==> src/rtl/shift_serializer.sv <==
// shift_serializer
//   Parallel-in, serial-out transmitter feeding the serial-in shift registers.
//   A WIDTH-bit word is taken through a valid/ready load handshake and sent one
//   bit per clock, LSB-first or MSB-first. A per-bit ser_valid strobe marks
//   each bit. done pulses for one cycle after the last bit. hold freezes
//   shifting mid-word.
//
// Ports
//   clk         rising-edge clock
//   clr         synchronous active-high reset, overrides every other input
//   load_valid  data_in / msb_first offered for loading
//   load_ready  block can accept a word (IDLE only)
//   data_in     parallel word to transmit
//   msb_first   1 = MSB first, 0 = LSB first; sampled at load only
//   hold        1 = no bit advances this cycle
//   ser_out     current serial bit (0 outside SHIFT)
//   ser_valid   ser_out carries a valid bit this cycle
//   busy        high in SHIFT and DONE
//   done        one-cycle pulse after the last bit
//
// state | meaning
// ------+---------------------------------------------------------------
// IDLE  | waiting for load_valid; load_ready high
// SHIFT | sending bits; cnt holds the number of bits still to send
// DONE  | single cycle after the last bit; done high, then back to IDLE

module shift_serializer #(
  parameter int WIDTH = 4
) (
  input  logic             clk,
  input  logic             clr,
  input  logic             load_valid,
  output logic             load_ready,
  input  logic [WIDTH-1:0] data_in,
  input  logic             msb_first,
  input  logic             hold,
  output logic             ser_out,
  output logic             ser_valid,
  output logic             busy,
  output logic             done
);

  localparam int CW = $clog2(WIDTH + 1);

  typedef enum logic [1:0] {
    IDLE  = 2'd0,
    SHIFT = 2'd1,
    DONE  = 2'd2
  } state_t;

  state_t           state, state_nxt;
  logic [WIDTH-1:0] sreg, sreg_nxt;
  logic             dir, dir_nxt;
  logic [CW-1:0]    cnt, cnt_nxt;

  always_ff @(posedge clk) begin
    if (clr) begin
      state <= IDLE;
      sreg  <= '0;
      dir   <= 1'b0;
      cnt   <= '0;
    end else begin
      state <= state_nxt;
      sreg  <= sreg_nxt;
      dir   <= dir_nxt;
      cnt   <= cnt_nxt;
    end
  end

  always_comb begin
    state_nxt = state;
    sreg_nxt  = sreg;
    dir_nxt   = dir;
    cnt_nxt   = cnt;
    case (state)
      IDLE: begin
        if (load_valid) begin
          sreg_nxt  = data_in;
          dir_nxt   = msb_first;
          cnt_nxt   = CW'(WIDTH);
          state_nxt = SHIFT;
        end
      end
      SHIFT: begin
        if (!hold) begin
          // The outgoing bit always sits at the end selected by dir, so
          // shifting toward that end brings the next bit into position.
          if (dir)
            sreg_nxt = {sreg[WIDTH-2:0], 1'b0};
          else
            sreg_nxt = {1'b0, sreg[WIDTH-1:1]};
          cnt_nxt = cnt - CW'(1);
          // Terminal count: the bit on the wire now is the last one.
          if (cnt == CW'(1))
            state_nxt = DONE;
        end
      end
      DONE: begin
        state_nxt = IDLE;
      end
      default: begin
        state_nxt = IDLE;
      end
    endcase
  end

  assign load_ready = (state == IDLE);
  assign busy       = (state != IDLE);
  assign done       = (state == DONE);
  // hold is the only input with a direct path to an output.
  assign ser_valid  = (state == SHIFT) && !hold;
  assign ser_out    = (state == SHIFT) ? (dir ? sreg[WIDTH-1] : sreg[0]) : 1'b0;

endmodule

==> config.mk <==
export PLATFORM = asap7
export DESIGN_NAME = shift_serializer
export DESIGN_NICKNAME = d
export VERILOG_FILES = /design/src/rtl/shift_serializer.sv
export SDC_FILE = /design/constraint.sdc
export NUM_CORES = 1
export LEC_CHECK = 0
export ABC_AREA = 1
export BUFFER_PORTS_ARGS = -buffer_cell BUFx2_ASAP7_75t_R
export CAP_MARGIN = 20
export CORE_UTILIZATION = 40
export CORNER = TC
export DETAILED_ROUTE_END_ITERATION = 10
export HOLD_SLACK_MARGIN = 12.0
export REMOVE_ABC_BUFFERS = 1
export SKIP_LAST_GASP = 1
export SLEW_MARGIN = 10
export SYNTH_ARGS = -nofsm -noshare
export SYNTH_HDL_FRONTEND = slang
export SYNTH_SLANG_ARGS = --single-unit
export TNS_END_PERCENT = 20
==> constraint.sdc <==
# times in ps, capacitances in fF
create_clock -name clk -period 600 [get_ports clk]
set_input_delay 0 -clock clk [delete_from_list [all_inputs] [get_ports clk]]
set_output_delay 0 -clock clk [all_outputs]
set_load 1 [all_outputs]
# ---- Word-level counts from Yosys, hierarchy flattened
# Cells that the tools add are included.
# Widths: inputs -> output; s select.
dict set report totals {
  ff_bits 10
  input_bits 9
}
dict set report classes {
  n_eq_ne 6
  reduce_logical 8
  n_mux 13
  addsub 1
}
# operator n
set op_table {}
lappend op_table {{$mux 4} 3}
lappend op_table {{$pmux 4 s2} 1}
lappend op_table {{$mux 2} 3}
lappend op_table {{$mux 3} 2}
lappend op_table {{$ne 2x2->1 const B} 3}
lappend op_table {{$pmux 3 s2} 1}
lappend op_table {{$reduce_and 3->1} 2}
lappend op_table {{$pmux 2 s2} 1}
lappend op_table {{$reduce_bool 2->1} 2}
lappend op_table {{$eq 3x1->1 const B} 1}
lappend op_table {{$sub 3x1->3 const B} 1}
lappend op_table {{$eq 2x1->1 const B} 1}
lappend op_table {{$eq 2x2->1 const B} 1}
lappend op_table {{$logic_not 2->1} 1}
lappend op_table {{$mux 1} 2}
lappend op_table {{$reduce_and 2->1} 1}
lappend op_table {{$logic_and 1x1->1} 1}
lappend op_table {{$logic_not 1->1} 1}

# ---- Longest topological paths before layout
# Gate-level depths: netlist of the first run.
dict set report depth {
  ltp_word 4
  mapped_depth 7
  mapped_depth_nobuf 6
}

# ---- Least setup slack after synthesis of the first run
# No wires, ideal clock.
dict set report synth_path {
  path_kind {reg2reg}
  start {register state[0]}
  end {register sreg[0]}
  path_stages_with_launch 7
  setup_slack_ps 381.0
  setup_ps 20.4
  period_less_slack_ps 219.0
  n_path_buf 0
  arrival_time_ps 198.5
  path_cell_list {DFFHQNx1 > INVx4 > NAND2x2 > NOR2x2 > NOR2x2 > NOR2x1 > NOR2x2}
}
dict set report synth_via {
  elab_chain_cells 3
  elab_cells_between_ends 7
  classes_between {eq/ne: 3; mux: 1; reduce/logical: 3}
}
# element line
set synth_rtl {}
lappend synth_rtl {{from (decl)} 51} ;# state_t state, state_nxt;
lappend synth_rtl {{from (signal assigned)} 63} ;# state <= state_nxt;
lappend synth_rtl {{$eq 2x1->1 / $logic_not 2->1 (equally long branches)} 75} ;# case (state)
lappend synth_rtl {{$ne 2x2->1 (no line) / $reduce_bool 2->1 (equally long branches)} --}
lappend synth_rtl {{$reduce_and 3->1 (no line)} --}
lappend synth_rtl {{to (signal assigned)} 64} ;# sreg <= sreg_nxt;
lappend synth_rtl {{to (decl)} 52} ;# logic [WIDTH-1:0] sreg, sreg_nxt;
# Several ways; a longest one is shown, not always the timed one.
# A chain may end at the register's enable or synchronous reset.

# ---- Final worst setup path of the first run
# Ends and elaborated chain as after synthesis.

==> qor.txt, run 1 <==
Worst-Margin Slew = 78.6 ps
WP data required = 628 ps
CTS Hold Buffers Added = 13
Simple-Gate Fraction of Synth Area = 0.354
CTS tree = done
WP data arrival = 261 ps
crit-path cells = INVx4 > NAND2x2 > NOR2x2 > NOR2x2 > NOR2x1 > NOR2x2
Initial DRC Count = 12
Core ar. = 24.1 um2
clk_skew = 1.83 ps
synthesized area = 10.1 um2
share of the synthesized area in the top cell type = 0.290
total global-route track usage = 0.0488
compound-cell area share of the yosys netlist = 0.270
vias in the first global route = 756
CTS clk-pin slew, worst paths = 18 ps
period utilisation layout = 0.389
hold crit path type = in -> reg
syn avg cell area = 0.118 um2
Slew headroom = 0.754
largest family of logic cells by synthesized area = simple AND/OR/NAND/NOR gates
global-route wire length before repair = 307 um
kind of critical path = reg -> reg
drt total wl = 171 um
M3 wire len = 82 um
nets@finish = 123
Layout area overhead = 29.3%
Area contributors post-synth = DFFHQNx1 29%, NAND2x1 13%, OAI21x1 12%
Worst-Skew Late Latency = 39 ps
post-synthesis xor/xnor area fraction = 0
DRT Pass-1 Iters = 2
CTS H-tree lvls = 1
final design utilization = 0.539
Critical Path Start Type = flop
post-synth top area cell = DFFHQNx1
post-CTS setup buffer count = 0
total gr overflow = 0
via count = 737
GPL Wtd Cong = 0.459
clk root buf = BUFx2
setup_tns = 0 ps
clk sinks = 10
Pleak = 9.60 nW
Row Count = 18
final setup margin = 367 ps
Routed Antenna Nets = 0
minimum clock period = 233 ps
count of different cell masters after synthesis = 18
Max Freq = 4280 MHz
DPL Wire Length = 134 um
Critical Path End Type = flop
VDD IR max = 1220 uV
Die Ht = 7.02 um
crit-path max cell delay = 79 ps
worst slack, placed = 362 ps
Via-to-Cell Ratio = 4.98
final hold violation count = 0
M2 Wirelength = 69 um
adder-cell share of the synthesized area = 0
Max Cap Violations = 0
DR DRC count = 0
Top Ports = 14
sequential-to-total area share from yosys stat = 0.290
top cell family by delay on the critical path = simple AND/OR/NAND/NOR gates
Initial Util = 0.417
count of cells resized by post-cts repair = 0
most common cell type on the critical path = NOR2x2
Max Slew Vio Count = 0
WL per Instance = 1.16 um
P per Cell Area = 4170 nW/um2
CTS max path bufs = 2
TritonCTS Buffers = 3
share of layout cells above drive strength 1 = 0.366
routed wl M4 = 9 um
Setup violations, final = 0
Syn Inst Count = 85
largest net degree at the start of global routing = 11
die area = 49.2 um2
RSZ-0062 raised after global routing = false
n_diodes = 0
DIE WIDTH = 7.02 um
Port Buffers = 13
yosys warns = 1
Worst path slowest cell = DFFHQNx1
status = complete, no violations
WP buf/inv = 1
post-synthesis register bit count = 10
crit path max fanout = 10
[registers in the layout (all words and copies together), names as in the netlist]
signal  cells
cnt         3
dir         1
sreg        4
state       2
[cell families (layout without fill, tap and decap cells)]
logic type             Yosys count  in the layout
AOI/OAI and AO/OA               23             23
buffers and inverters           16             43
and+or+nand+nor                 36             36
DFF                             10             10
[worst paths after layout]
check	slack (ps)	from	end	cells past startpoint
hold / removal	17	data_in[2]	sreg[2]$_SDFFE_PP0P_	6
setup / recovery	367	state[0]$_SDFFE_PP0P_	sreg[0]$_SDFFE_PP0P_	6
setup reg to reg	367	state[0]$_SDFFE_PP0P_	sreg[0]$_SDFFE_PP0P_	6
hold reg to reg	72	sreg[3]$_SDFFE_PP0P_	sreg[3]$_SDFFE_PP0P_	3
[worst register-to-register path, stage delays in order (launching register included)]
cell and delay [ps]:
DFFHQNx1 79, INVx4 16, NAND2x2 36, NOR2x2 31
NOR2x2 24, NOR2x1 24, NOR2x2 12
[cell usage after synthesis]
cell and instances:
NAND2x1 15, INVx1 13, DFFHQNx1 10, OAI21x1 10, NOR2x1 9, AOI21x1 7
NOR2x2 5, AND2x2 2, AND3x1 2, AO21x1 2, AOI211x1 2, OA21x2 2
AND2x4 1, BUFx2 1, BUFx6f 1, INVx4 1, NAND2x2 1, OR3x1 1
[power breakdown]
| group | switching (mW) | leakage (nW) | total [mW] | internal [mW] |
|---|---|---|---|---|
| logic | 0.0110 | 7.15 | 0.0187 | 0.00772 |
| registers | 0.00177 | 2.25 | 0.0239 | 0.0221 |
| clock network | 0.00644 | 0.205 | 0.0116 | 0.00515 |
[through the flow]
step	cells	area, um2	power (mW)	hold slack [ps]
final	148	13.0	0.0542	17.0
after global routing	148	13.0	0.0562	17.3
after CTS	148	13.0	0.0545	17.0
after detailed placement	132	11.8	0.0419	23.0
after global placement	132	11.8	0.0419	23.2
after floorplan	83	9.84	0.0385	-5.29
[layer usage]
| metal | share of wire | up-vias | global-route usage |
|---|---|---|---|
| M1 | - | 321 | - |
| M5 | 0.058 | 0 | 0.0319 |
| M6 | 0 | 0 | 0 |
| M7 | 0 | - | 0 |
| M4 | 0.053 | 13 | 0.00842 |
| M2 | 0.40 | 375 | 0.109 |
| M3 | 0.48 | 28 | 0.0906 |
[final cells by class]
cell class | count | area, um2
Fill cell | 165 | 11.1
Multi-Input combinational cell | 59 | 6.27
Sequential cell | 10 | 2.92
Timing Repair Buffer | 26 | 1.90
Tap cell | 36 | 1.05
Inverter | 14 | 0.656
Clock buffer | 3 | 0.219
[placed cells by master (no fill, tap or decap)]
cell / instances
AND2x2: 2
AND2x4: 1
AND3x1: 2
AO21x1: 2
AOI211x1: 2
AOI21x1: 7
BUFx2: 29
DFFHQNx1: 10
INVx1: 13
INVx4: 1
NAND2x1: 15
NAND2x2: 1
NOR2x1: 9
NOR2x2: 5
OA21x2: 2
OAI21x1: 10
OR3x1: 1
Power figures use the tool's default switching activity.
==> run 2: changes to the inputs <==
clock period = 214 ps   (was 600 ps; I/O delays follow)
==> qor.txt, run 2 (synthesis results as in run 1) <==
Psw = 54.3 uW (+180%)
die area = 49.2 um2 (unchanged)
DRT Pass-1 Iters = 3 (+1)
part of the power in registers = 0.434 (-0.006)
DPL Wire Length = 142 um (+5.7%)
DR DRC count = 0 (unchanged)
Max Slew Vio Count = 0 (unchanged)
total gr overflow = 0 (unchanged)
final design utilization = 0.558 (+0.0193)
clk sinks = 10 (unchanged)
final hold violation count = 0 (unchanged)
most frequent cells in the layout = 27 x BUFx2, 15 x NAND2x1, 12 x INVx1, 10 x OAI21x1
Critical Path Start Type = flop
Worst-Margin Slew = 75.5 ps (-3.07 ps)
post-route total power = 154 uW (+180%)
Setup violations, final = 0 (unchanged)
Worst-Skew Late Latency = 39 ps (about the same)
share of layout cells above drive strength 1 = 0.405 (+0.0391)
Die Ht = 7.02 um (unchanged)
Largest register FFs = 4 (unchanged)
kind of critical path = reg -> reg
DIE WIDTH = 7.02 um (unchanged)
GPL Wtd Cong = 0.458 (-0.37%)
drt total wl = 175 um (+2.3%)
Slew headroom = 0.764 (+0.00959)
DP Cell Count = 136 (+3.0%)
Core ar. = 24.1 um2 (unchanged)
WL per Instance = 1.15 um (-0.35%)
sw frac = 0.352 (-0.00319)
n_diodes = 0 (unchanged)
status = complete, no violations
Layout area overhead = 33.9%
WP data required = 241 ps (-386 ps)
P per Cell Area = 11500 nW/um2 (+170%)
period utilisation layout = 0.987 (+0.598)
hold crit path type = in -> reg
Clk pwr share = 0.210 (-0.004)
crit path max fanout = 7 (-3)
Max Cap Violations = 0 (unchanged)
Max Freq = 4730 MHz (+11%)
CTS H-tree lvls = 1 (unchanged)
global-route wire length before repair = 307 um (unchanged)
Logic pwr share = 0.356 (+0.010)
Via-to-Cell Ratio = 4.84 (-2.9%)
clk_skew = 1.87 ps (+0.0458 ps)
CTS max path bufs = 2 (unchanged)
Top Ports = 14 (unchanged)
Initial DRC Count = 4 (-8)
Initial Util = 0.417 (unchanged)
largest registers = sreg: 4 flops, cnt: 3 flops, state: 2 flops
P_int = 100 uW (+190%)
WP data arrival = 239 ps (-22 ps)
minimum clock period = 211 ps (-22.2 ps)
clk root buf = BUFx2
Critical Path End Type = flop
TritonCTS Buffers = 3 (unchanged)
VDD IR max = 4470 uV (+270%)
CTS tree = done
worst slack, placed = -2.13 ps (-364 ps)
CTS clk-pin slew, worst paths = 19 ps (about the same)
Pleak = 10.6 nW (+10%)
RSZ-0062 raised after global routing = true
most common cell after layout, fill and taps aside = BUFx2
final setup margin = 2.77 ps (-364 ps)
post-route insts no fill = 152 (+2.7%)
vias in the first global route = 758 (+0.26%)
via count = 735 (-0.27%)
Routed Antenna Nets = 0 (unchanged)
largest net degree at the start of global routing = 9 (-2)
setup_tns = 0 ps (unchanged)
Top reg by flops = sreg
nets@finish = 127 (+3.3%)
total global-route track usage = 0.0501 (+0.00134)
Port Buffers = 13 (unchanged)
Row Count = 18 (unchanged)
-- run 2: per-stage QoR --
stage | area (um2) | hold WS (ps)
floorplan | 9.84 | -5.29
global placement | 12.2 | 22.9
detailed placement | 12.2 | 22.8
CTS | 13.5 | 16.4
global route | 13.5 | 17.9
finish | 13.5 | 17.7
-- run 2: power groups by stage --
stage | logic [mW] | registers [mW] | clock network, mW
floorplan | 0.0396 | 0.0683 | 0
global placement | 0.0511 | 0.0688 | 0
detailed placement | 0.0515 | 0.0688 | 0
CTS | 0.0569 | 0.0670 | 0.0332
global route | 0.0579 | 0.0673 | 0.0348
finish | 0.0550 | 0.0670 | 0.0324
-- run 2: metal layers --
metal  wire, um  track usage  vias to the layer above
M4            9       0.0118                       11
M1            -            -                      329
M5           10       0.0336                        0
M3           85        0.102                       25
M7            0            0                        -
M6            0            0                        0
M2           70       0.0983                      370
-- run 2: worst max-delay path: stages (launching register included) --
cell and delay [ps]:
DFFHQNx1 63, BUFx3 25, AND2x4 20, NAND2x1 12, NAND2x1 41, OAI21x1 25
NOR2x2 12
-- run 2: worst paths after layout --
kind / depth (start not counted) / from / slack [ps] / to
worst max-delay path: 6 / state[1]$_SDFFE_PP0P_ / 3 / sreg[0]$_SDFFE_PP0P_
worst max register to register: 6 / state[1]$_SDFFE_PP0P_ / 3 / sreg[0]$_SDFFE_PP0P_
worst min-delay path: 6 / data_in[1] / 18 / sreg[1]$_SDFFE_PP0P_
worst min register to register: 3 / sreg[3]$_SDFFE_PP0P_ / 73 / sreg[3]$_SDFFE_PP0P_
-- run 2: cell type report --
type                            count  area, um2
Sequential cell                    10       2.93
Fill cell                         151       10.7
Inverter                           14      0.671
Multi-Input combinational cell     59       6.27
Timing Repair Buffer               30       2.33
Clock buffer                        3      0.219
Tap cell                           36       1.05
-- run 2: what timing repair did --
item,4_1_cts,5_1_grt
pin swaps,0,1
endpoints found under the setup margin,2,3
setup buffers,1,1
resized for setup,5,0
hold buffers,12,0
endpoints found under the hold margin,10,0
==> run 3: changes to the inputs <==
RECOVER_POWER = 50   (was not set)
SETUP_SLACK_MARGIN = 5.0   (was not set)
==> qor.txt, run 3 (synthesis results as in run 1) <==
final design utilization = 0.564 (+0.00604)
WP data arrival = 213 ps (-26 ps)
DP Cell Count = 136 (unchanged)
final instance area = 13.6 um2 (+1.1%)
P_int = 101 uW (+1.3%)
most common cell after layout, fill and taps aside = BUFx2
part of the power in registers = 0.431 (-0.003)
Largest register FFs = 4 (unchanged)
setup_tns = 0 ps (unchanged)
post-route insts no fill = 153 (+0.66%)
die area = 49.2 um2 (unchanged)
WL per Instance = 1.14 um (-0.65%)
Logic pwr share = 0.363 (+0.007)
status = complete, no violations
n_diodes = 0 (unchanged)
placed inst area = 12.2 um2 (unchanged)
Worst-Margin Slew = 75.4 ps (-0.0937 ps)
final hold violation count = 0 (unchanged)
via count = 742 (+0.95%)
P per Cell Area = 11400 nW/um2 (-0.33%)
Die Ht = 7.02 um (unchanged)
sw frac = 0.348 (-0.00335)
crit path max fanout = 4 (-3)
Port Buffers = 13 (unchanged)
vias in the first global route = 758 (unchanged)
RSZ-0062 raised after global routing = true
drt total wl = 175 um (unchanged)
CTS clk-pin slew, worst paths = 18 ps (about the same)
most common cell type on the critical path = OA21x2
post-route total power = 156 uW (+0.75%)
total global-route track usage = 0.0501 (unchanged)
WP data required = 214 ps (-27 ps)
M2 Use GR = 0.0983 (unchanged)
M3 usage = 0.102 (unchanged)
CTS tree = done
Max Cap Violations = 0 (unchanged)
worst slack, placed = -2.13 ps (unchanged)
CTS max path bufs = 2 (unchanged)
final setup margin = 0.844 ps (-1.93 ps)
Worst path slowest cell = DFFHQNx2
Slew headroom = 0.764 (about the same)
DIE WIDTH = 7.02 um (unchanged)
Via-to-Cell Ratio = 4.85 (+0.29%)
GR Layer Usage M4 = 0.0118 (unchanged)
crit-path cells = NOR2x2 > BUFx6f > OA21x2 > OA21x2 > BUFx3
DPL Wire Length = 142 um (unchanged)
Pleak = 10.8 nW (+2.3%)
nets@finish = 128 (+0.79%)
total gr overflow = 0 (unchanged)
Layout area overhead = 35.4%
kind of critical path = reg -> out
Worst-Skew Late Latency = 39 ps (about the same)
GPL Wtd Cong = 0.458 (unchanged)
largest net degree at the start of global routing = 9 (unchanged)
period utilisation layout = 0.996 (+0.00902)
minimum clock period = 213 ps (+1.93 ps)
Routed Antenna Nets = 0 (unchanged)
Clk pwr share = 0.207 (-0.003)
Initial DRC Count = 4 (unchanged)
crit-path max cell delay = 77 ps (+14 ps)
Setup violations, final = 0 (unchanged)
Row Count = 18 (unchanged)
DRT Pass-1 Iters = 3 (unchanged)
final hold slack = 17.9 ps (+0.236 ps)
Critical Path End Type = output port
Max Slew Vio Count = 0 (unchanged)
Critical Path Start Type = flop
hold crit path type = in -> reg
Initial Util = 0.417 (unchanged)
DR DRC count = 0 (unchanged)
Top Ports = 14 (unchanged)
clk_skew = 1.73 ps (-0.141 ps)
GR peak layer = M3
global-route wire length before repair = 307 um (unchanged)
Psw = 54.2 uW (-0.21%)
Core ar. = 24.1 um2 (unchanged)
largest registers = sreg: 4 flops, cnt: 3 flops, state: 2 flops
VDD IR max = 4470 uV (+0.14%)
TritonCTS Buffers = 3 (unchanged)
clk root buf = BUFx2
Top reg by flops = sreg
most frequent cells in the layout = 27 x BUFx2, 15 x NAND2x1, 12 x INVx1, 10 x OAI21x1
CTS H-tree lvls = 1 (unchanged)
Max Freq = 4690 MHz (-0.91%)
clk sinks = 10 (unchanged)
share of layout cells above drive strength 1 = 0.410 (+0.00508)
## run 3: cell count changes in the layout (fill, tap and decap cells not counted), sizes merged
cell	delta
BUF	+1
## run 3: final cells by class
type / count / area, um2
Fill cell: 150 / 10.5
Timing Repair Buffer: 31 / 2.48
Tap cell: 36 / 1.05
Inverter: 14 / 0.671
Sequential cell: 10 / 2.93
Clock buffer: 3 / 0.219
Multi-Input combinational cell: 59 / 6.27
## run 3: worst max-delay path, delay by kind of cell (launching register included)
kind | cells | cell delay, ps
compound gates | 2 | 42
flops | 1 | 77
simple gates | 1 | 19
buf+inv | 2 | 35
## run 3: worst paths after layout
check / endpoint / start / cells past startpoint / slack, ps
worst min register to register: sreg[3]$_SDFFE_PP0P_ / sreg[3]$_SDFFE_PP0P_ / 3 / 73
worst max register to register: sreg[0]$_SDFFE_PP0P_ / state[1]$_SDFFE_PP0P_ / 6 / 3
worst min-delay path: sreg[1]$_SDFFE_PP0P_ / data_in[1] / 6 / 18
worst max-delay path: ser_out / state[0]$_SDFFE_PP0P_ / 5 / 0.8
## run 3: what timing repair did
item,CTS,global route
gates resized for setup,5,0
endpoints found under the setup margin,5,6
hold endpoints to repair,10,0
hold buffers,12,0
setup buffers,1,1
## run 3: power groups by stage
stage          Sequential [mW]  Combinational (mW)  Clock [mW]
2_1_floorplan           0.0683              0.0396           0
6_report                0.0670              0.0565      0.0321
5_1_grt                 0.0672              0.0594      0.0348
3_5_place_dp            0.0688              0.0515           0
4_1_cts                 0.0670              0.0569      0.0332
3_3_place_gp            0.0688              0.0511           0
## run 3: per-layer routing
layer | vias to the layer above | wire [um]
M1 | 331 | -
M2 | 376 | 70
M3 | 25 | 85
M4 | 10 | 8
M5 | 0 | 10
M6 | 0 | 0
M7 | - | 0
